<file path="src/rtl/instruction_fetch_unit.sv">
// rtl/instruction_fetch_unit.sv - PC register, ROM addressing and single-entry IF/ID output buffer
module instruction_fetch_unit #(
    parameter logic [31:0] RESET_PC = 32'h0000_0000,
    parameter logic [31:0] PC_STEP  = 32'd4
) (
    input  logic        clk,
    input  logic        reset,
    output logic [31:0] rom_address,
    input  logic [31:0] rom_data,
    input  logic        redirect_valid,
    input  logic [31:0] redirect_pc,
    output logic        out_valid,
    input  logic        out_ready,
    output logic [31:0] out_instr,
    output logic [31:0] out_pc,
    output logic        fetch_misaligned,
    output logic [31:0] fetch_count
);

    typedef enum logic {
        FETCH = 1'b0,
        HALT  = 1'b1
    } state_t;

    state_t      state;
    logic [31:0] pc;
    logic        target_misaligned;

    assign rom_address       = pc;
    assign target_misaligned = (redirect_pc[1:0] != 2'b00);

    always_ff @(posedge clk) begin
        if (!reset) begin
            state            <= FETCH;
            pc               <= RESET_PC;
            out_valid        <= 1'b0;
            out_instr        <= 32'h0;
            out_pc           <= 32'h0;
            fetch_misaligned <= 1'b0;
            fetch_count      <= 32'h0;
        end else begin
            // A handshake only counts when the word is not being flushed.
            if (out_valid && out_ready && !redirect_valid) begin
                fetch_count <= fetch_count + 32'd1;
            end
            case (state)
                FETCH: begin
                    if (redirect_valid) begin
                        out_valid <= 1'b0;
                        pc        <= redirect_pc;
                        if (target_misaligned) begin
                            fetch_misaligned <= 1'b1;
                            state            <= HALT;
                        end else begin
                            fetch_misaligned <= 1'b0;
                        end
                    end else if (!out_valid || out_ready) begin
                        out_instr <= rom_data;
                        out_pc    <= pc;
                        out_valid <= 1'b1;
                        pc        <= pc + PC_STEP;
                    end
                end
                HALT: begin
                    out_valid <= 1'b0;
                    if (redirect_valid) begin
                        pc <= redirect_pc;
                        if (!target_misaligned) begin
                            fetch_misaligned <= 1'b0;
                            state            <= FETCH;
                        end
                    end
                end
                default: state <= FETCH;
            endcase
        end
    end

endmodule

</file>
<file path="config.mk">
export PLATFORM = ihp-sg13g2
export DESIGN_NAME = instruction_fetch_unit
export DESIGN_NICKNAME = d
export VERILOG_FILES = /design/src/rtl/instruction_fetch_unit.sv
export SDC_FILE = /design/constraint.sdc
export NUM_CORES = 1
export LEC_CHECK = 0
export BUFFER_PORTS_ARGS = -buffer_cell sg13g2_buf_2
export CAP_MARGIN = 10
export CORE_MARGIN = 20
export CORE_UTILIZATION = 45
export CTS_BUF_LIST = sg13g2_buf_16
export DETAILED_ROUTE_END_ITERATION = 8
export HOLD_SLACK_MARGIN = 0.05
export PLACE_DENSITY = 0.75
export SYNTH_ARGS = -nofsm -noshare
export SYNTH_HDL_FRONTEND = slang
export SYNTH_SLANG_ARGS = --single-unit
</file>
<file path="constraint.sdc">
create_clock -name clk -period 1.5 [get_ports clk]
set_input_delay 0.3 -clock clk [delete_from_list [all_inputs] [get_ports clk]]
set_output_delay 0.3 -clock clk [all_outputs]
set_load 0.01 [all_outputs]
</file>
==> flow_summary.yaml <==
power_and_ir_drop:
  power_frac_comb: 0.053
  p_seq_frac: 0.419
  clkPwrFrac: 0.528
  switching_share: 0.167
  switchingPower_uw: 1980
  peakVddDrop_mv: 12.4
  power.density_mw_per_mm2: 691
  leakagePower_uw: 0.664
  intPower_uw: 9900
finish:
  syn2layout_area_growth_pct: 45.6
  fillers: 1236
  final_nets: 1205
  drive_gt1_frac: 0.244
  diodes: 0
  final_cell_mix: "212 x buf_2, 150 x nand2_1, 131 x dfrbpq_1, 131 x tiehi, 95 x a21oi_1"
  final_common_cell: "buf_2"
routing:
  dr_wl_metal4_um: 757
  routed_via_density: 5.38
  dr.pass1.iters: 5
  wl_mm: 29.3
  metal3WireLength_mm: 12.4
  vias: 6119
  drc_errors: 0
  wl_metal2_mm: 16.1
  drt_iter0_drc: 286
  ant_nets: 0
  wl_per_cell_um: 25.7
min_path:
  hp-class: "input pin to flip-flop"
synthesis:
  postSynthCellCount: 718
  synth_top_area_frac: 0.543
  avgSynthCellArea_um2: 16.5
  ys.flop_type: "dfrbpq_1"
  synth.distinct_cells: 32
  yosysTopAreaCell: "dfrbpq_1"
  yosys-top-cells-area: "dfrbpq_1 54%, nand2_1 9.2%, a21oi_1 7.3%"
  synth_seq_cells: 131
  netlist_area_mm2: 0.0118
  ys.warnings.count: 1
  seq_area_frac_synth: 0.543
sta:
  fmax_mhz: 724
  period_share: 0.921
  rsz0062_at_grt: "false"
  period_needed_ns: 1.38
  finalClockSkew_ns: 0.0124
  slew_viol_final: 0
  hold_viol_final: 0
  finalSetupViolCount: 0
  fanout_violations: 1
  setup_tns_ns: 0
  maxSlewHeadroom: 0.893
  tightest_slew_ns: 0.268
  worst_hold_slack_ns: 0.180
clock_network:
  cts_hold_buf: 0
  cts_tree: "built"
  clock-sinks: 131
  cts_buffers: 49
  ctsLongestPathBuffers: 3
  clk_pin_slew_ns: 0.02
  h-tree-depth: 5
  root_buffer: "buf_16"
  insertion_delay_ns: 0.29
global_route:
  grt_max_degree: 17
  track_usage: 0.0948
  grt_pass1_vias: 6177
  grt_overflow: 0
  grt_pass1_wl_mm: 44.3
  antenna_found_initial: 0
run:
  drv_cap: 0
setup_path:
  start_kind: "flip-flop"
  required_ns: 1.64
  cp.arrival_ns: 1.52
  worstSetupEndpointType: "flip-flop"
  worstSetupPathType: "flip-flop to flip-flop"
  cp_max_fo: 4
place:
  portBuffers: 197
  routabilityCongestion: 0.574
  hpwl_mm: 23.1
floorplanning:
  rows: 42
  ios: 198
  die_h_um: 202
  core-area_mm2: 0.0257
  start_util: 0.460
  die_area_mm2: 0.0408
  taps: 0
  fp.dieW_um: 202
run_status:
  violations: "max-fanout violations"
  status: "finished, violations left"
-- cell families after synthesis --
logic type             count (synthesis)  share of synthesized area
flip-flops                           131                      0.543
buffers and inverters                 68                     0.0471
AO/OA/AOI/OAI                        149                      0.119
AND/OR/NAND/NOR                      333                      0.243
multiplexers                           8                     0.0123
other                                  1                   0.000614
XOR/XNOR                              28                     0.0344
-- worst max-delay path: stages (launching register included) --
cell and delay, ns:
dfrbpq_1 0.18, and4_1 0.21, nand4_1 0.28, buf_1 0.16, nor3_2 0.16, nand3_1 0.11, a221oi_1 0.14
-- area by class of cell --
type,count,area [um2],area share
inverter,11,59.9,0.00348
clock inverter,3,16.3,0.000949
clock buffer,49,2220,0.129
timing repair buffer,295,2670,0.155
sequential,131,6420,0.373
multi-input combinational,518,4870,0.283
tie,131,951,0.0553
-- registers in the layout, indices dropped and copies added (netlist names) --
signal and flops:
out_instr 32, fetch_misaligned 1, fetch_count 32, rom_address 32, out_valid 1, out_pc 32
state 1
-- per-layer routing --
| layer | GRT usage | share of wire |
|---|---|---|
| Metal2 | 0.246 | 0.55 |
| Metal3 | 0.144 | 0.42 |
| Metal4 | 0.00140 | 0.026 |
| Metal5 | 0 | 0 |
-- synth_stat cells, types with 4 or more instances --
| cell type | number |
|---|---|
| nand3_1 | 26 |
| nor3_1 | 13 |
| xnor2_1 | 15 |
| nor4_1 | 8 |
| nand2_1 | 150 |
| a221oi_1 | 9 |
| dfrbpq_1 | 131 |
| nand4_1 | 19 |
| xor2_1 | 13 |
| a21oi_1 | 95 |
| or2_1 | 7 |
| nor2b_1 | 6 |
| mux2_1 | 8 |
| buf_2 | 4 |
| inv_1 | 11 |
| buf_1 | 45 |
| o21ai_1 | 41 |
| and2_1 | 13 |
| and4_1 | 10 |
| nor2_1 | 53 |
| buf_4 | 6 |
| nand2b_1 | 6 |
| or3_1 | 12 |
-- worst paths after layout --
check	start	endpoint	slack, ns	cells past startpoint
max	rom_address[12]	rom_address[29]	0.12	6
max reg2reg	rom_address[12]	rom_address[29]	0.12	6
min reg2reg	fetch_misaligned	fetch_misaligned	0.29	2
min	rom_data[29]	out_instr[29]	0.18	3
-- through the flow --
stage	worst slack, ns	power, uW	instances	utilization	cell area, um2
2_1_floorplan	0.135	5310	848	-	12800
3_3_place_gp	0.0995	5630	1085	0.581	14900
3_5_place_dp	0.0585	5640	1085	0.581	14900
4_1_cts	0.0591	11900	1137	0.668	17200
5_1_grt	0.0101	12200	1138	0.670	17200
6_report	0.118	11900	1138	0.670	17200
-- timing repair --
| item | CTS | global route |
|---|---|---|
| resized for setup | 0 | 3 |
| endpoints found under the setup margin | 0 | 11 |
| setup buffers | 0 | 1 |
-- power groups by stage --
stage	clock network, uW	registers [uW]	logic, uW
3_3_place_gp	0	5000	621
3_5_place_dp	0	5010	629
2_1_floorplan	0	5030	282
4_1_cts	6320	4980	635
6_report	6270	4980	634
5_1_grt	6490	4990	708
No activity file was read; power rests on OpenSTA's default activity.
